## src/rtl/cmul_pkg.sv

```systemverilog
// cmul_pkg: shared constants and state encoding for the complex multiply controller
package cmul_pkg;
  localparam int WIDTH_DEF = 4;
  localparam int RES_W = 2 * WIDTH_DEF + 1;
  typedef enum logic [2:0] {
    S_IDLE = 3'd0,
    S_M0   = 3'd1,
    S_M1   = 3'd2,
    S_M2   = 3'd3,
    S_M3   = 3'd4,
    S_DONE = 3'd5
  } state_e;
  function automatic int res_width(input int w);
    return 2 * w + 1;
  endfunction
endpackage

```

## src/rtl/cmul_shared_mult.sv

```systemverilog
// cmul_shared_mult: combinational signed multiplier, full-width product
module cmul_shared_mult #(
  parameter int W = 5
) (
  input  logic signed [W-1:0]   x_i,
  input  logic signed [W-1:0]   y_i,
  output logic signed [2*W-1:0] p_o
);
  assign p_o = $signed({{W{x_i[W-1]}}, x_i} * {{W{y_i[W-1]}}, y_i});
endmodule

```

## src/rtl/complex_mult_ctrl.sv

```systemverilog
// complex_mult_ctrl: sequential complex multiply on one shared multiplier.
// Define CMUL_GAUSS3_EN for the 3-multiply schedule; default is the 4-multiply schedule.
module complex_mult_ctrl
  import cmul_pkg::*;
#(
  parameter int WIDTH = WIDTH_DEF
) (
  input  logic                      clk,
  input  logic                      rst,
  input  logic                      start,
  input  logic signed [WIDTH-1:0]   a_re,
  input  logic signed [WIDTH-1:0]   a_im,
  input  logic signed [WIDTH-1:0]   b_re,
  input  logic signed [WIDTH-1:0]   b_im,
  output logic                      busy,
  output logic                      done,
  output logic signed [2*WIDTH:0]   res_re,
  output logic signed [2*WIDTH:0]   res_im,
  output logic                      sel_x,
  output logic                      sel_y
);
  localparam int RW = res_width(WIDTH);
  localparam int MW = WIDTH + 1;
  localparam int AW = 2 * MW;
`ifdef CMUL_GAUSS3_EN
  localparam state_e LAST = S_M2;
`else
  localparam state_e LAST = S_M3;
`endif
  state_e state_q, state_d;
  logic signed [WIDTH-1:0] ar_q, ai_q, br_q, bi_q;
  logic signed [MW-1:0] ar, ai, br, bi, x, y;
  logic signed [AW-1:0] p, acc_re_q, acc_im_q, acc_re_d, acc_im_d;
  logic signed [RW-1:0] res_re_q, res_im_q;
  logic busy_q, done_q, sel_x_q, sel_y_q, sx_d, sy_d, accept;
  assign ar = {ar_q[WIDTH-1], ar_q};
  assign ai = {ai_q[WIDTH-1], ai_q};
  assign br = {br_q[WIDTH-1], br_q};
  assign bi = {bi_q[WIDTH-1], bi_q};
  assign accept = (state_q == S_IDLE) && start;
  cmul_shared_mult #(.W(MW)) u_mult (.x_i(x), .y_i(y), .p_o(p));
  always_comb begin
    state_d = state_q;
    case (state_q)
      S_IDLE:  state_d = start ? S_M0 : S_IDLE;
      S_M0:    state_d = S_M1;
      S_M1:    state_d = S_M2;
      S_M2:    state_d = (LAST == S_M2) ? S_DONE : S_M3;
      S_M3:    state_d = S_DONE;
      default: state_d = S_IDLE;
    endcase
  end
`ifdef CMUL_GAUSS3_EN
  // k1 feeds both accumulators, k2 only the imaginary one, k3 is removed from the real one
  always_comb begin
    x = (state_q == S_M0) ? ar + ai : (state_q == S_M1) ? ar : ai;
    y = (state_q == S_M0) ? br : (state_q == S_M1) ? bi - br : br + bi;
    acc_re_d = (state_q == S_M0) ? acc_re_q + p : (state_q == S_M2) ? acc_re_q - p : acc_re_q;
    acc_im_d = (state_q == S_M0 || state_q == S_M1) ? acc_im_q + p : acc_im_q;
    sx_d = state_d == S_M2;
    sy_d = state_d == S_M1 || state_d == S_M2;
  end
`else
  always_comb begin
    x = (state_q == S_M0 || state_q == S_M2) ? ar : ai;
    y = (state_q == S_M0 || state_q == S_M3) ? br : bi;
    acc_re_d = (state_q == S_M0) ? acc_re_q + p : (state_q == S_M1) ? acc_re_q - p : acc_re_q;
    acc_im_d = (state_q == S_M2 || state_q == S_M3) ? acc_im_q + p : acc_im_q;
    sx_d = state_d == S_M1 || state_d == S_M3;
    sy_d = state_d == S_M1 || state_d == S_M2;
  end
`endif
  always_ff @(posedge clk) begin
    if (rst) begin
      state_q  <= S_IDLE;
      ar_q     <= '0;
      ai_q     <= '0;
      br_q     <= '0;
      bi_q     <= '0;
      acc_re_q <= '0;
      acc_im_q <= '0;
      res_re_q <= '0;
      res_im_q <= '0;
      busy_q   <= 1'b0;
      done_q   <= 1'b0;
      sel_x_q  <= 1'b0;
      sel_y_q  <= 1'b0;
    end else begin
      state_q  <= state_d;
      busy_q   <= state_d != S_IDLE;
      done_q   <= state_d == S_DONE;
      sel_x_q  <= sx_d;
      sel_y_q  <= sy_d;
      acc_re_q <= acc_re_d;
      acc_im_q <= acc_im_d;
      if (accept) begin
        ar_q     <= a_re;
        ai_q     <= a_im;
        br_q     <= b_re;
        bi_q     <= b_im;
        acc_re_q <= '0;
        acc_im_q <= '0;
      end
      // final sums always fit RW bits even though intermediates may not
      if (state_q == LAST) begin
        res_re_q <= acc_re_d[RW-1:0];
        res_im_q <= acc_im_d[RW-1:0];
      end
    end
  end
  assign busy   = busy_q;
  assign done   = done_q;
  assign res_re = res_re_q;
  assign res_im = res_im_q;
  assign sel_x  = sel_x_q;
  assign sel_y  = sel_y_q;
endmodule

```

## config.mk

```make
export PLATFORM = asap7
export DESIGN_NAME = complex_mult_ctrl
export DESIGN_NICKNAME = d
export VERILOG_FILES = /design/src/rtl/cmul_pkg.sv /design/src/rtl/cmul_shared_mult.sv /design/src/rtl/complex_mult_ctrl.sv
export SDC_FILE = /design/constraint.sdc
export NUM_CORES = 1
export LEC_CHECK = 0
export ABC_AREA = 1
export BUFFER_PORTS_ARGS = -buffer_cell BUFx2_ASAP7_75t_R
export CORE_ASPECT_RATIO = 0.6
export CORE_MARGIN = 1
export CORE_UTILIZATION = 55
export CORNER = WC
export CTS_BUF_LIST = BUFx4_ASAP7_75t_R BUFx8_ASAP7_75t_R
export CTS_CLUSTER_SIZE = 25
export DETAILED_ROUTE_END_ITERATION = 12
export PLACE_DENSITY_LB_ADDON = 0.2
export SETUP_SLACK_MARGIN = 10.0
export SLEW_MARGIN = 20
export SYNTH_ARGS = -nofsm -noshare
export SYNTH_HDL_FRONTEND = slang
export SYNTH_SLANG_ARGS = --single-unit
```

## constraint.sdc

```tcl
# times in ps, capacitances in fF
create_clock -name clk -period 1410 [get_ports clk]
set_clock_uncertainty 10 [all_clocks]
set_input_delay 282 -clock clk [delete_from_list [all_inputs] [get_ports clk]]
set_output_delay 282 -clock clk [all_outputs]
set_load 0.5 [all_outputs]
```

## asap7_excerpts/config.mk

```make
# Excerpt of asap7/config.mk
# The design's config.mk overrides what is set with ?=.
export DONT_USE_CELLS          = *x1p*_ASAP7* *xp*_ASAP7*
export DONT_USE_CELLS          += SDF* ICG*
export PLACE_DENSITY ?= 0.60
export MIN_ROUTING_LAYER       ?= M2
export MIN_CLK_ROUTING_LAYER   ?= M4
export MAX_ROUTING_LAYER       ?= M7
```

## asap7_excerpts/tech.lef

```lef
# Excerpt of asap7/lef/asap7_tech_1x_201209.lef
LAYER M2
  TYPE ROUTING ;
  DIRECTION HORIZONTAL ;
  WIDTH 0.018 ;
  PITCH 0.045 0.036 ;
END M2
LAYER M3
  TYPE ROUTING ;
  DIRECTION VERTICAL ;
  PITCH 0.036 ;
  WIDTH 0.018 ;
END M3
LAYER M4
  TYPE ROUTING ;
  DIRECTION HORIZONTAL ;
  PITCH 0.048 ;
  WIDTH 0.024 ;
END M4
LAYER M5
  TYPE ROUTING ;
  DIRECTION VERTICAL ;
  PITCH 0.048 ;
  WIDTH 0.024 ;
END M5
LAYER M6
  TYPE ROUTING ;
  DIRECTION HORIZONTAL ;
  PITCH 0.064 ;
  WIDTH 0.032 ;
END M6
LAYER M7
  TYPE ROUTING ;
  DIRECTION VERTICAL ;
  PITCH 0.064 ;
  WIDTH 0.032 ;
  TYPE ROUTING ;
  DIRECTION VERTICAL ;
END M7
# Excerpt of asap7/lef/asap7sc7p5t_28_R_1x_220121a.lef
SITE asap7sc7p5t
  CLASS CORE ;
  SIZE 0.054 BY 0.270 ;
END asap7sc7p5t
```

## asap7_excerpts/setRC.tcl

```tcl
# Excerpt of asap7/setRC.tcl
# kohm/um and fF/um, for estimates until the routed wires are extracted.
set_layer_rc -layer M2 -resistance 4.62311E-02 -capacitance 1.84542E-01
set_layer_rc -layer M3 -resistance 3.63251E-02 -capacitance 1.53955E-01
set_layer_rc -layer M4 -resistance 2.03083E-02 -capacitance 1.89434E-01
set_layer_rc -layer M5 -resistance 1.93005E-02 -capacitance 1.71593E-01
set_layer_rc -layer M6 -resistance 1.18619E-02 -capacitance 1.76146E-01
set_layer_rc -layer M7 -resistance 1.25311E-02 -capacitance 1.47030E-01
set_wire_rc -signal -resistance 3.23151E-02 -capacitance 1.73323E-01
set_wire_rc -clock -resistance 5.13971E-02 -capacitance 1.44549E-01
```

## asap7_excerpts/cells.lib

```liberty
/* An excerpt, not the whole library; the values are those that the flow read. Cells: for some kinds
   of gate, the type with the most total area after synthesis of the first run. It also covers part
   of the worst setup path after layout of the first run. Delay tables are given for some arcs of
   that path, cut to the rows and columns near its slews and loads. Of an arc's conditions, only
   those that set its delay on the path are kept. All files have the units and conditions of the
   first. Everything else is left out. */
/* asap7/lib/NLDM/asap7sc7p5t_INVBUF_RVT_SS_nldm_220122.lib.gz */
library (asap7sc7p5t_INVBUF_RVT_SS_nldm_211120) {
  delay_model : table_lookup;
  capacitive_load_unit (1,ff);
  leakage_power_unit : "1pW";
  time_unit : "1ps";
  voltage_unit : "1V";
  nom_temperature : 100;
  nom_voltage : 0.63;
  operating_conditions (PVT_0P63V_100C) {
    process : 1;
    temperature : 100;
    voltage : 0.63;
  }
  lu_table_template (delay_template_7x7_x1) {
    variable_1 : input_net_transition;
    variable_2 : total_output_net_capacitance;
  }
  cell (INVx1_ASAP7_75t_R) {
    area : 0.04374;
    pin (Y) {
      direction : output;
      function : "!A";
      timing () {
        related_pin : "A";
        timing_sense : negative_unate;
        timing_type : combinational;
        cell_rise (delay_template_7x7_x1) {
          index_1 ("40, 80, 160");
          index_2 ("0.72, 1.44, 2.88");
          values ( \
            "20.1677, 26.8262, 36.9058", \
            "26.7299, 36.0015, 49.924", \
            "35.0102, 47.861, 67.3146" \
          );
        }
      }
    }
    pin (A) {
      direction : input;
      capacitance : 0.578766;
      rise_capacitance : 0.578766;
      fall_capacitance : 0.578112;
    }
  }
}
/* asap7/lib/NLDM/asap7sc7p5t_OA_RVT_SS_nldm_211120.lib.gz */
library (asap7sc7p5t_OA_RVT_SS_nldm_211120) {
  cell (OA21x2_ASAP7_75t_R) {
    area : 0.10206;
    leakage_power () {
      value : 2495.68;
    }
    pin (Y) {
      direction : output;
      function : "(A1 * B) + (A2 * B)";
    }
    pin (A1) {
      direction : input;
      capacitance : 0.513005;
      rise_capacitance : 0.508331;
      fall_capacitance : 0.513005;
    }
    pin (A2) {
      direction : input;
      capacitance : 0.542924;
      rise_capacitance : 0.542924;
      fall_capacitance : 0.542145;
    }
    pin (B) {
      direction : input;
      capacitance : 0.531608;
      rise_capacitance : 0.531608;
      fall_capacitance : 0.525547;
    }
  }
}
/* asap7/lib/NLDM/asap7sc7p5t_SEQ_RVT_SS_nldm_220123.lib */
library (asap7sc7p5t_SEQ_RVT_SS_nldm_220123) {
  cell (DFFHQNx1_ASAP7_75t_R) {
    area : 0.2916;
    leakage_power () {
      value : 3148.24;
    }
    pin (QN) {
      direction : output;
      function : "IQN";
    }
    pin (CLK) {
      direction : input;
      capacitance : 0.446638;
      rise_capacitance : 0.446567;
      fall_capacitance : 0.446638;
    }
    pin (D) {
      direction : input;
      capacitance : 0.524726;
      rise_capacitance : 0.524726;
      fall_capacitance : 0.518657;
    }
    ff (IQN,IQNN) {
      clocked_on : "CLK";
      next_state : "!D";
    }
  }
}
/* asap7/lib/NLDM/asap7sc7p5t_SIMPLE_RVT_SS_nldm_211120.lib.gz */
library (asap7sc7p5t_SIMPLE_RVT_SS_nldm_211120) {
  lu_table_template (delay_template_7x7_x1) {
    variable_1 : input_net_transition;
    variable_2 : total_output_net_capacitance;
  }
  cell (FAx1_ASAP7_75t_R) {
    area : 0.20412;
    leakage_power () {
      value : 2874.07;
    }
    pin (CON) {
      direction : output;
      function : "(!A * !B) + (!A * !CI) + (!B * !CI)";
      timing () {
        related_pin : "B";
        timing_sense : negative_unate;
        timing_type : combinational;
        when : "(!A * CI)";
        cell_rise (delay_template_7x7_x1) {
          index_1 ("5, 10, 20, 40");
          index_2 ("0.72, 1.44");
          values ( \
            "31.4981, 40.9516", \
            "32.6253, 42.1087", \
            "35.271, 44.8425", \
            "41.2688, 50.8346" \
          );
        }
      }
    }
    pin (SN) {
      direction : output;
      function : "(A * B * !CI) + (A * !B * CI) + (!A * B * CI) + (!A * !B * !CI)";
    }
    pin (A) {
      direction : input;
      capacitance : 1.68142;
      rise_capacitance : 1.68142;
      fall_capacitance : 1.67812;
    }
    pin (B) {
      direction : input;
      capacitance : 1.83977;
      rise_capacitance : 1.83875;
      fall_capacitance : 1.83977;
    }
    pin (CI) {
      direction : input;
      capacitance : 1.3961;
      rise_capacitance : 1.3915;
      fall_capacitance : 1.3961;
    }
  }
  cell (NOR2x1_ASAP7_75t_R) {
    area : 0.08748;
    pin (Y) {
      direction : output;
      function : "(!A * !B)";
      timing () {
        related_pin : "B";
        timing_sense : negative_unate;
        timing_type : combinational;
        cell_fall (delay_template_7x7_x1) {
          index_1 ("40, 80, 160");
          index_2 ("0.72, 1.44, 2.88, 5.76, 11.52");
          values ( \
            "20.5977, 25.8017, 33.9297, 48.0459, 75.9674", \
            "27.8939, 35.2207, 46.3748, 63.4005, 91.3216", \
            "38.4387, 48.4326, 64.1508, 87.6635, 122.453" \
          );
        }
      }
    }
    pin (A) {
      direction : input;
      capacitance : 0.940205;
      rise_capacitance : 0.913092;
      fall_capacitance : 0.940205;
    }
    pin (B) {
      direction : input;
      capacitance : 0.955654;
      rise_capacitance : 0.955654;
      fall_capacitance : 0.953931;
    }
  }
  cell (XOR2x2_ASAP7_75t_R) {
    area : 0.16038;
    pin (Y) {
      direction : output;
      function : "(A * !B) + (!A * B)";
      timing () {
        related_pin : "A";
        timing_sense : negative_unate;
        timing_type : combinational;
        when : "B";
        cell_fall (delay_template_7x7_x1) {
          index_1 ("40, 80");
          index_2 ("1.44, 2.88, 5.76");
          values ( \
            "48.8812, 53.4077, 61.191", \
            "56.2571, 60.7803, 68.5184" \
          );
        }
      }
    }
    pin (A) {
      direction : input;
      capacitance : 0.847255;
      rise_capacitance : 0.783507;
      fall_capacitance : 0.847255;
    }
    pin (B) {
      direction : input;
      capacitance : 0.901156;
      rise_capacitance : 0.901156;
      fall_capacitance : 0.893152;
    }
  }
}
```

-- Cells and area after synthesis of the first run, for the excerpt's cell types
- cells by type (cell ; number ; area (um^2)):
    DFFHQNx1 ; 58 ; 16.913
    FAx1 ; 28 ; 5.715
    OA21x2 ; 46 ; 4.695
    INVx1 ; 96 ; 4.199
    NOR2x1 ; 37 ; 3.237
    XOR2x2 ; 15 ; 2.406
    types not in the excerpt (30) ; 197 ; 22.074
    all cells ; 477 ; 59.239

-- Slew, load and delay along the final worst setup path of the first run
With extracted wires. A load is pins plus wire; the timer also models wire resistance, so a delay can differ from the table's value at that load.
- path type: reg2reg
- launch clock arrival: 91.0 ps
- arcs (cell ; pins ; edges ; wire delay to the input (ps) ; input slew (ps) ; fanout ; load (fF) ; cell delay (ps) ; output arrival (ps)):
    DFFHQNx1 ; CLK->QN ; rise->rise ; 0.0 ; 35.6 ; 9 ; 14.02 ; 174.3 ; 265.3
    INVx8 ; A->Y ; rise->fall ; 1.6 ; 219.4 ; 7 ; 9.99 ; 44.6 ; 311.5
    NOR3x2 ; A->Y ; fall->rise ; 0.3 ; 56.7 ; 10 ; 9.86 ; 55.1 ; 366.9
    NOR2x1 ; B->Y ; rise->fall ; 0.9 ; 98.6 ; 2 ; 3.14 ; 52.0 ; 419.8
    NAND2x2 ; B->Y ; fall->rise ; 0.3 ; 55.2 ; 3 ; 3.88 ; 37.2 ; 457.3
    AOI21x1 ; A2->Y ; rise->fall ; 0.2 ; 43.9 ; 2 ; 2.02 ; 26.1 ; 483.6
    XOR2x2 ; A->Y ; fall->rise ; 0.2 ; 39.2 ; 5 ; 6.82 ; 77.8 ; 561.6
    XOR2x2 ; A->Y ; rise->fall ; 0.5 ; 58.4 ; 1 ; 1.43 ; 52.2 ; 614.3
    FAx1 ; CI->CON ; fall->rise ; 0.1 ; 19.9 ; 1 ; 1.79 ; 46.0 ; 660.4
    FAx1 ; CON->SN ; rise->fall ; 0.0 ; 81.5 ; 1 ; 0.71 ; 32.1 ; 692.5
    INVx1 ; A->Y ; fall->rise ; 0.0 ; 41.1 ; 1 ; 1.52 ; 27.6 ; 720.1
    FAx1 ; CI->CON ; rise->fall ; 0.1 ; 32.5 ; 2 ; 1.76 ; 38.4 ; 758.7
    [5 not listed] ; -- ; -- ; -- ; -- ; -- ; -- ; -- ; --
    BUFx2 ; A->Y ; fall->fall ; 0.2 ; 21.8 ; 2 ; 2.84 ; 37.9 ; 986.5
    BUFx2 ; A->Y ; fall->fall ; 0.3 ; 22.1 ; 1 ; 1.90 ; 35.1 ; 1021.9
    FAx1 ; B->CON ; fall->rise ; 0.1 ; 17.3 ; 1 ; 0.66 ; 33.8 ; 1055.8
    INVx1 ; A->Y ; rise->fall ; 0.0 ; 55.4 ; 1 ; 1.66 ; 28.3 ; 1084.1
    FAx1 ; CI->CON ; fall->rise ; 0.1 ; 30.4 ; 1 ; 1.71 ; 48.1 ; 1132.4
    FAx1 ; CI->CON ; rise->fall ; 0.1 ; 80.5 ; 1 ; 1.56 ; 51.7 ; 1184.3
    FAx1 ; CI->CON ; fall->rise ; 0.1 ; 66.1 ; 2 ; 2.10 ; 64.2 ; 1248.6
    INVx1 ; A->Y ; rise->fall ; 0.3 ; 95.6 ; 1 ; 1.15 ; 31.0 ; 1279.8
    NAND2x1 ; A->Y ; fall->rise ; 0.2 ; 33.4 ; 1 ; 1.15 ; 27.9 ; 1307.9
    AOI21x1 ; A1->Y ; rise->fall ; 0.1 ; 30.5 ; 1 ; 1.13 ; 20.8 ; 1328.8
    AOI21x1 ; B->Y ; fall->rise ; 0.1 ; 39.1 ; 2 ; 2.21 ; 35.1 ; 1364.0
    NOR2x1 ; B->Y ; rise->fall ; 0.2 ; 46.1 ; 1 ; 0.58 ; 20.6 ; 1384.8
- data arrival time: 1384.8 ps
- data required time: 1482.9 ps
- slack: 98.0 ps

==> results.ini, run 1 <==
[outcome]
status = complete, no violations

[routing]
dr_wl_m4_um = 127
viasPerCell = 6.762
detail-route-antenna-nets = 0
dr.pass1.iters = 4
routedWlPerCell_um = 1.929
vias = 3915
drt_wl_total_um = 1117
routed-wl-m3_um = 460
initialDrtViolationCount = 43
drc = 0
drt-m2-wl_um = 504

[sta]
hold_slack_ps = 71.37
finalSetupViolCount = 0
finalHoldViolations = 0
min_period_ps = 1312
worst_pin_slew_ps = 219.4
period_share_pct = 93.05
drv_slew = 0
timing.final.ws_setup_ps = 98.05
grt_setup_unrepaired = no
maxSlewHeadroom_pct = 31.43
timing.fmax_mhz = 762.2
tns_ps = 0

[min_path]
whs_endpoint = ai_q[0]
hold_path_class = reg2reg
hp-start = ai_q[0]
hold_depth = 1

[power_and_ir_drop]
max-vdd-ir-drop_mv = 0.8309
combPwrFrac_pct = 50.1
p_sw_mw = 0.06513
p_clk_share_pct = 19.5
switching_share_pct = 42.71
p_int_mw = 0.08658
seqPwrFrac_pct = 30.4
p_leak_nw = 790.6
power_density_nw_per_um2 = 2375

[setup_path]
crit_top_cell = FAx1
required_ps = 1483
rr_endpoint = acc_re_q[8]
worst_r2r_path_depth = 25
arrival_ps = 1385
startpoint_type = flip-flop
reg2reg_from = state_q[2]
cp-end-kind = flip-flop
cp_num_buf_inv = 8
critPathKind = reg2reg
critical-path-max-stage-delay_ps = 174
cp_slowest_cell = DFFHQNx1
cp_max_fo = 10
r2r_slack_ps = 98
crit_family = adder cells

[global_routing]
grt_max_degree = 21
grtUsageTotal_pct = 9.434
grt_pass1_wl_um = 1841
overflow = 0
grt_pass1_vias = 3723

[cells_and_area]
diodes = 0
utilization_pct = 61.47
drive_gt1_share_pct = 32.82
synthToLayoutAreaGrowth_pct = 8.367
final_nets = 563

[clock_tree]
ctsResizeCount = 0
clk_pin_slew_worst_paths_ps = 36
cts_buffer_depth = 2
postCtsSetupBuffers = 0
clock-sinks = 58
clock-root-buffer = BUFx4
clock_latency_ps = 92
cts.htree.levels = 3
cts_inserted_buffers = 9
cts_tree = built
hold_buffers = 0

[placement]
io_buffers = 40
dp_hpwl_um = 903.3
post-place-ws_ps = 107.1
gp_congestion = 0.5519

[synth]
synth_seq_area_share_pct = 28.55
synthFlopType = DFFHQNx1
syn_area_um2 = 59.24
yosys.area.top_type = DFFHQNx1
synth_warnings = 1
synthCells = 477
synth-seq-cells = 58
synth_fp_nets = 524
async_flop_share_pct = 0
avgSynthCellArea_um2 = 0.1242
synth.top_cell.area_share_pct = 28.55
yosys.cell_types.count = 36
synth_top_cells_by_area = DFFHQNx1 29%, FAx1 9.6%, OA21x2 7.9%

[job]
max_cap_viol_count = 0

[floorplan]
fp.dieH_um = 10.04
die_w_um = 15.40
rows = 29
start_util_pct = 56.72
die_area_um2 = 154.6
io_pins = 41
core_area_um2 = 104.4

## Yosys cell counts (all sizes together), types with 5 or more instances
cell,n
AND2,13
AO21,24
AO22,6
AOI21,37
BUF,24
DFFHQN,58
FA,28
INV,101
NAND2,34
NAND3,11
NOR2,38
OA21,46
OA211,6
OAI21,20
XNOR2,5
XOR2,15
## power groups by stage
stage | clock network, mW | registers (mW) | logic, mW
finish | 0.0297 | 0.0464 | 0.0764
global route | 0.0314 | 0.0465 | 0.0803
CTS | 0.0299 | 0.0464 | 0.0764
detailed placement | 0 | 0.0479 | 0.0761
global placement | 0 | 0.0479 | 0.0733
floorplan | 0 | 0.0469 | 0.0674
## registers in the layout (all words and copies together) (netlist names), 3 cells and up
register	flops
acc_im_q	9
acc_re_q	9
ai_q	4
ar_q	4
bi_q	4
br_q	4
res_im	9
res_re	9
state_q	3
## metrics by stage
| step | instances | cell area [um^2] | total power, mW |
|---|---|---|---|
| detailed placement | 563 | 62.49 | 0.1240 |
| finish | 579 | 64.20 | 0.1525 |
| CTS | 579 | 64.20 | 0.1528 |
| global route | 579 | 64.20 | 0.1582 |
| global placement | 558 | 62.01 | 0.1212 |
| floorplan | 477 | 59.24 | 0.1144 |
## worst max-delay path by stage
stage | from | endpoint | cells past startpoint | slack [ps]
after floorplan | state_q[0] | res_im[8] | 21 | 121
after global placement | state_q[2] | res_im[8] | 22 | 52
after detailed placement | state_q[2] | acc_re_q[8] | 25 | 107
after CTS | state_q[2] | acc_re_q[8] | 25 | 93
after global routing | state_q[2] | res_re[7] | 23 | 36
final | state_q[2] | acc_re_q[8] | 25 | 98
## placed cells by master, fill, tap and decap left out, types with 2 or more instances in the layout
cell type | Yosys | final
INVx1 | 96 | 96
DFFHQNx1 | 58 | 58
BUFx2 | 19 | 50
OA21x2 | 46 | 46
AOI21x1 | 37 | 37
NOR2x1 | 37 | 37
NAND2x1 | 28 | 28
FAx1 | 28 | 28
AO21x1 | 23 | 23
OAI21x1 | 20 | 20
XOR2x2 | 15 | 15
AND2x2 | 13 | 13
NAND3x1 | 9 | 9
BUFx4 | 0 | 9
NAND2x2 | 6 | 6
AO22x1 | 6 | 6
OA211x2 | 6 | 6
XNOR2x2 | 5 | 5
AND3x1 | 3 | 3
INVx4 | 0 | 3
INVx6 | 0 | 3
INVx3 | 2 | 2
NAND3x2 | 2 | 2
NOR3x1 | 2 | 2
## cell type report
cell class | instances | area [um^2]
inverters | 101 | 4.739
fillers | 573 | 40.24
well taps | 58 | 1.691
clock buffers | 10 | 1.094
multi-input cells | 294 | 35.24
flip-flops and latches | 58 | 16.91
clock inverters | 6 | 0.6124
repair buffers | 52 | 3.907
## logic make-up (layout without fill, tap and decap cells)
family / count (synthesis) / count (layout) / share of synthesized area [%]
xor gates and xnor gates: 20 / 20 / 5.415
buffers and inverters: 125 / 169 / 11.96
DFF: 58 / 58 / 28.55
adders and majority gates: 29 / 29 / 9.870
AOI/OAI and AO/OA: 141 / 141 / 25.77
and+or+nand+nor: 104 / 104 / 18.43
## routing by layer
| metal | global-route usage [%] | vias to the layer above | part of all wire (%) |
|---|---|---|---|
| M1 | - | 1503 | - |
| M2 | 24.47 | 2141 | 45 |
| M3 | 15.63 | 236 | 41 |
| M4 | 3.957 | 35 | 11 |
| M5 | 2.145 | 0 | 2.1 |
| M6 | 0 | 0 | 0 |
| M7 | 0 | - | 0 |
Note: power is estimated with default switching activity, not from simulation.
==> run 2, diff against run 1 <==
--- a/config.mk
+++ b/config.mk
@@ -14,9 +14,10 @@
 export CTS_BUF_LIST = BUFx4_ASAP7_75t_R BUFx8_ASAP7_75t_R
 export CTS_CLUSTER_SIZE = 25
 export DETAILED_ROUTE_END_ITERATION = 12
+export MAX_ROUTING_LAYER = M5
 export PLACE_DENSITY_LB_ADDON = 0.2
 export SETUP_SLACK_MARGIN = 10.0
-export SLEW_MARGIN = 20
+export SLEW_MARGIN = 5
 export SYNTH_ARGS = -nofsm -noshare
 export SYNTH_HDL_FRONTEND = slang
 export SYNTH_SLANG_ARGS = --single-unit
==> run 2 against run 1 <==
  * Wire length grew 0.72%
  * Critical path type unchanged
  * Via count grew 1.9%
  * Worst setup slack gained 34 ps
  * Sequential cell count unchanged
  * Sequential share of layout area increased by 0.084 points
==> results.ini, run 2 (same netlist as run 1, synthesis figures left out) <==
[routing]
drt_wl_total_um = 1125
initialDrtViolationCount = 57
routedWlPerCell_um = 1.957
routed-wl-m3_um = 472
detail-route-antenna-nets = 0
vias = 3989
viasPerCell = 6.937
drt-m2-wl_um = 521
dr_wl_m4_um = 106
drc = 0
dr.pass1.iters = 2

[clock_tree]
clock-root-buffer = BUFx4
cts_inserted_buffers = 9
clock_latency_ps = 92
hold_buffers = 0
cts_buffer_depth = 2
clk_pin_slew_worst_paths_ps = 36
cts.htree.levels = 3
clock-sinks = 58
cts_tree = built

[setup_path]
path_cells = INVx8 > NOR3x2 > NOR2x1 > NAND2x2 > AOI21x1 > XOR2x2 > XOR2x2 > FAx1 > INVx1 > FAx1 > INVx1 > FAx1 > INVx1 > FAx1 > BUFx2 > FAx1 > INVx1 > FAx1 > FAx1 > AO21x1 > AO21x1 > XNOR2x2 > NOR2x1
critical-path-max-stage-delay_ps = 175
r2r_slack_ps = 132
crit_start = state_q[2]
cp_max_fo = 10
cp-end-kind = flip-flop
crit_family = adder cells
worst-path-stages = 23
reg2reg_from = state_q[2]
crit_top_cell = FAx1
startpoint_type = flip-flop
rr_endpoint = acc_im_q[8]
crit_end = acc_im_q[8]
critPathKind = reg2reg
required_ps = 1466
worst_r2r_path_depth = 23
cp_num_buf_inv = 6
cp_slowest_cell = DFFHQNx1
arrival_ps = 1334

[placement]
placed_area_um2 = 62.01
gp_congestion = 0.6262
io_buffers = 40
dp_hpwl_um = 896

[cells_and_area]
synthToLayoutAreaGrowth_pct = 8.023
layout_common_cells = 96 x INVx1, 58 x DFFHQNx1, 47 x BUFx2, 46 x OA21x2
drive_gt1_share_pct = 32.30
diodes = 0
final_nets = 559
layout_commonest_cell = INVx1
utilization_pct = 61.27
finalInstanceArea_um2 = 63.99

[power_and_ir_drop]
power_density_nw_per_um2 = 2361
p_leak_nw = 783.7
max-vdd-ir-drop_mv = 0.8835
p_total_mw = 0.1511

[job]
max_cap_viol_count = 0

[floorplan]
die_area_um2 = 154.6
die_w_um = 15.40
start_util_pct = 56.72
core_area_um2 = 104.4
fp.dieH_um = 10.04
rows = 29
io_pins = 41

[sta]
drv_slew = 0
worst_pin_slew_ps = 261.5
timing.fmax_mhz = 782.3
min_period_ps = 1278
finalSetupViolCount = 0
maxSlewHeadroom_pct = 18.28
finalHoldViolations = 0
period_share_pct = 90.66
grt_setup_unrepaired = no
tns_ps = 0

[min_path]
hold_path_class = reg2reg

[global_routing]
grt_pass1_wl_um = 1869
grtUsageTotal_pct = 12.32
grt_pass1_vias = 3777
grt_max_degree = 23
overflow = 0

[outcome]
status = complete, no violations

==> run 2: cell types whose count changed in the layout (fill, tap and decap cells not counted) <==
cell and delta:
CKINVDCx5p33 +1, BUFx6f -1, INVx6 -2, INVx5 +1
BUFx2 -3, BUFx4f -1, BUFx3 +1
==> run 2: power by group <==
| group | switching (mW) | leakage (nW) | internal (mW) | total [mW] |
|---|---|---|---|---|
| combinational | 0.0449 | 603 | 0.0294 | 0.0749 |
| sequential | 0.00292 | 153 | 0.0434 | 0.0465 |
| clock | 0.0168 | 28.2 | 0.0129 | 0.0297 |
==> run 2: per-stage QoR <==
stage,instances,hold WS [ps],setup WS [ps]
after floorplan,477,65.40,121.3
after global placement,558,70.80,49.84
after detailed placement,558,72.13,7.606
after CTS,575,72.17,128.1
after global routing,575,73.87,75.60
final,575,72.07,131.7
==> run 2: worst min path at each step <==
stage | cells after the start | slack (ps) | start | end
finish | 1 | 72 | ai_q[0] | ai_q[0]
global route | 1 | 74 | ai_q[0] | ai_q[0]
CTS | 1 | 72 | ai_q[0] | ai_q[0]
detailed placement | 1 | 72 | ai_q[0] | ai_q[0]
global placement | 1 | 71 | ai_q[0] | ai_q[0]
floorplan | 1 | 65 | ai_q[0] | ai_q[0]
==> run 2: layout make-up <==
type | count | area, um^2
Sequential cell | 58 | 16.91
Multi-Input combinational cell | 294 | 35.24
Inverter | 101 | 4.739
Tap cell | 58 | 1.691
Clock inverter | 6 | 0.8019
Clock buffer | 10 | 1.094
Timing Repair Buffer | 48 | 3.514
Fill cell | 581 | 40.44
==> run 2: layer usage <==
| metal | share of wire, % | GRT usage [%] | vias to the layer above |
|---|---|---|---|
| M7 | 0 | - | - |
| M6 | 0 | - | 0 |
| M5 | 2.2 | 2.090 | 0 |
| M4 | 9.4 | 3.281 | 33 |
| M3 | 42 | 16.44 | 224 |
| M2 | 46 | 24.46 | 2235 |
| M1 | - | - | 1497 |
==> run 2: repair_timing <==
action,CTS,global route
setup buffers,1,0
setup endpoints to repair,2,0
resized for setup,0,0
==> run 2: worst register-to-register path: cells and delay by family, from the launching register on <==
| family | cells | stage delay (ps) |
|---|---|---|
| adder cells (fa/ha/maj) | 7 | 404 |
| AND/OR/NAND/NOR | 4 | 166 |
| flip-flops | 1 | 175 |
| XOR/XNOR | 3 | 176 |
| buffers and inverters | 6 | 220 |
| AO/OA/AOI/OAI | 3 | 100 |
==> run 3, diff against run 2 <==
--- a/config.mk
+++ b/config.mk
@@ -5,7 +5,7 @@
 export SDC_FILE = /design/constraint.sdc
 export NUM_CORES = 1
 export LEC_CHECK = 0
-export ABC_AREA = 1
+export ABC_AREA = 0
 export BUFFER_PORTS_ARGS = -buffer_cell BUFx2_ASAP7_75t_R
 export CORE_ASPECT_RATIO = 0.6
 export CORE_MARGIN = 1
==> run 3 against run 2 <==
  * Critical path depth shrank 4
  * Clock power shrank 7.4%
  * Non-clock buffer count is the same
  * Design area shrank 0.46%
  * Maximum frequency shrank 1.6%
  * Sequential share of layout area grew 0.12 points
  * Area after synthesis grew 4.8%
  * Combinational power grew 4.0%
  * Sequential cell count is the same
  * Via count grew 4.4%
  * Utilization shrank 3.7 points
  * Final cell count shrank 0.17%
  * Critical path type unchanged
==> results.ini, run 3 <==
[power_and_ir_drop]
p_int_mw = 0.09017
switching_share_pct = 39.80
p_sw_mw = 0.06012
combPwrFrac_pct = 51.5
seqPwrFrac_pct = 30.3
max-vdd-ir-drop_mv = 0.7482
p_clk_share_pct = 18.2
power_density_nw_per_um2 = 2371
p_leak_nw = 765.2

[outcome]
status = complete, no violations

[clock_tree]
hold_buffers = 0
cts_tree = built
cts_inserted_buffers = 9
clock-root-buffer = BUFx4
postCtsSetupBuffers = 0
clk_pin_slew_worst_paths_ps = 33
ctsResizeCount = 0
cts_buffer_depth = 2
clock-sinks = 58
cts.htree.levels = 3
clock_latency_ps = 90

[placement]
io_buffers = 40
gp_congestion = 0.6263
dp_cells = 558
dp_hpwl_um = 892.2
placed_area_um2 = 62.15

[synth]
avgSynthCellArea_um2 = 0.1199
synth_top_cells_by_area = DFFHQNx1 27%, OA211x2 9.8%, FAx1 9.2%
yosys.cell_types.count = 38
yosys.area.top_type = DFFHQNx1
synth-seq-cells = 58
yosysMostFrequentCell = INVx1
synthCells = 518
syn_area_um2 = 62.10
synthFlopType = DFFHQNx1
synth.top_cell.area_share_pct = 27.24
async_flop_share_pct = 0
synth_seq_area_share_pct = 27.24
synth_warnings = 1
synth_fp_nets = 565
netlist_top_cells_count = 75 x INVx1, 64 x BUFx2, 58 x DFFHQNx1

[sta]
maxSlewHeadroom_pct = 29.56
finalHoldViolations = 0
grt_setup_unrepaired = no
tns_ps = 0
finalSetupViolCount = 0
worst_pin_slew_ps = 225.4
timing.fmax_mhz = 769.9
period_share_pct = 92.12
drv_slew = 0
min_period_ps = 1299

[routing]
drc = 0
vias = 4166
drt-m2-wl_um = 509
detail-route-antenna-nets = 0
routed-wl-m3_um = 507
dr.pass1.iters = 4
viasPerCell = 7.258
drt_wl_total_um = 1154
routedWlPerCell_um = 2.010
dr_wl_m4_um = 115
initialDrtViolationCount = 135

[global_routing]
grt_pass1_wl_um = 1902
grt_pass1_vias = 3895
busiest_layer = M2
overflow = 0
grtUsageTotal_pct = 12.13
grt_util_m4_pct = 2.237
m3_usage_pct = 16.56
grt_use_m2_pct = 24.72
grt_max_degree = 35

[cells_and_area]
layout_commonest_cell = INVx1
final_nets = 556
finalInstanceArea_um2 = 63.70
diodes = 0
stdcell_count = 574
layout_common_cells = 75 x INVx1, 58 x DFFHQNx1, 52 x OA211x2, 48 x BUFx2, 46 x NAND2x1
drive_gt1_share_pct = 37.16
synthToLayoutAreaGrowth_pct = 2.583

[floorplan]
core_area_um2 = 110.7
rows = 30
die_area_um2 = 160.8
start_util_pct = 56.11
fp.dieH_um = 10.23
die_w_um = 15.72
io_pins = 41

[min_path]
hp-start = res_re[8]
hold_depth = 2
hold_path_class = reg2reg
whs_endpoint = res_re[8]

[job]
max_cap_viol_count = 0

[setup_path]
worst_r2r_path_depth = 19
required_ps = 1471
cp-end-kind = flip-flop
arrival_ps = 1360
reg2reg_from = state_q[2]
rr_endpoint = acc_re_q[8]
r2r_slack_ps = 111
cp_max_fo = 15
critPathKind = reg2reg
startpoint_type = flip-flop

-- run 3: logic make-up after synthesis --
family,after synthesis,synth area share (%)
flops,58,27.24
compound gates,97,18.17
simple gates,160,23.86
fa+ha+maj,32,10.05
xor+xnor,25,6.645
buf+inv,146,14.04
-- run 3: area by class of cell --
class                   instances  area [um^2]
flip-flops and latches         58        16.91
clock inverters                 5       0.3499
well taps                      60        1.750
inverters                      78        3.528
repair buffers                 48        3.499
multi-input cells             314        36.46
clock buffers                  11        1.196
fillers                       585        46.96
-- run 3: power groups by stage --
| stage | logic (mW) | registers (mW) | clock network (mW) |
|---|---|---|---|
| after floorplan | 0.0726 | 0.0463 | 0 |
| after global placement | 0.0767 | 0.0472 | 0 |
| after detailed placement | 0.0775 | 0.0472 | 0 |
| after CTS | 0.0779 | 0.0457 | 0.0276 |
| after global routing | 0.0819 | 0.0459 | 0.0290 |
| final | 0.0779 | 0.0457 | 0.0275 |
-- run 3: through the flow --
| stage | setup WS, ps | hold slack [ps] | util (%) | total power, mW |
|---|---|---|---|---|
| after floorplan | 58.95 | 78.68 | - | 0.1189 |
| after global placement | 137.4 | 88.68 | 56.17 | 0.1239 |
| after detailed placement | 113.2 | 88.87 | 56.17 | 0.1247 |
| after CTS | 109.6 | 89.97 | 57.56 | 0.1512 |
| after global routing | 52.05 | 91.48 | 57.56 | 0.1568 |
| final | 111.1 | 89.53 | 57.56 | 0.1511 |
-- run 3: how the worst max path moves through the flow --
stage | start | endpoint | depth (start not counted)
floorplan | state_q[0] | acc_re_q[8] | 19
global placement | state_q[2] | acc_re_q[8] | 19
detailed placement | state_q[2] | acc_re_q[8] | 20
CTS | state_q[2] | acc_re_q[8] | 20
global route | state_q[2] | acc_re_q[8] | 19
finish | state_q[2] | acc_re_q[8] | 19
-- run 3: metal layers --
layer | vias up | share of wire (%)
M7 | - | 0
M6 | 0 | 0
M5 | 0 | 2.0
M4 | 36 | 10
M3 | 264 | 44
M2 | 2291 | 44
M1 | 1575 | -
-- run 3: critical path, cell delays in order, from the launching register on --
cell and delay (ps):
DFFHQNx1 155, INVx1 90, OR3x1 61, OA21x2 51, XNOR2x2 53, AND2x2 29
XNOR2x2 55, FAx1 113, INVx1 33, FAx1 77, BUFx2 49, FAx1 122
FAx1 75, FAx1 55, FAx1 57, OR2x2 49, AO31x2 37, AND2x2 30
AND4x1 42, OA21x2 32
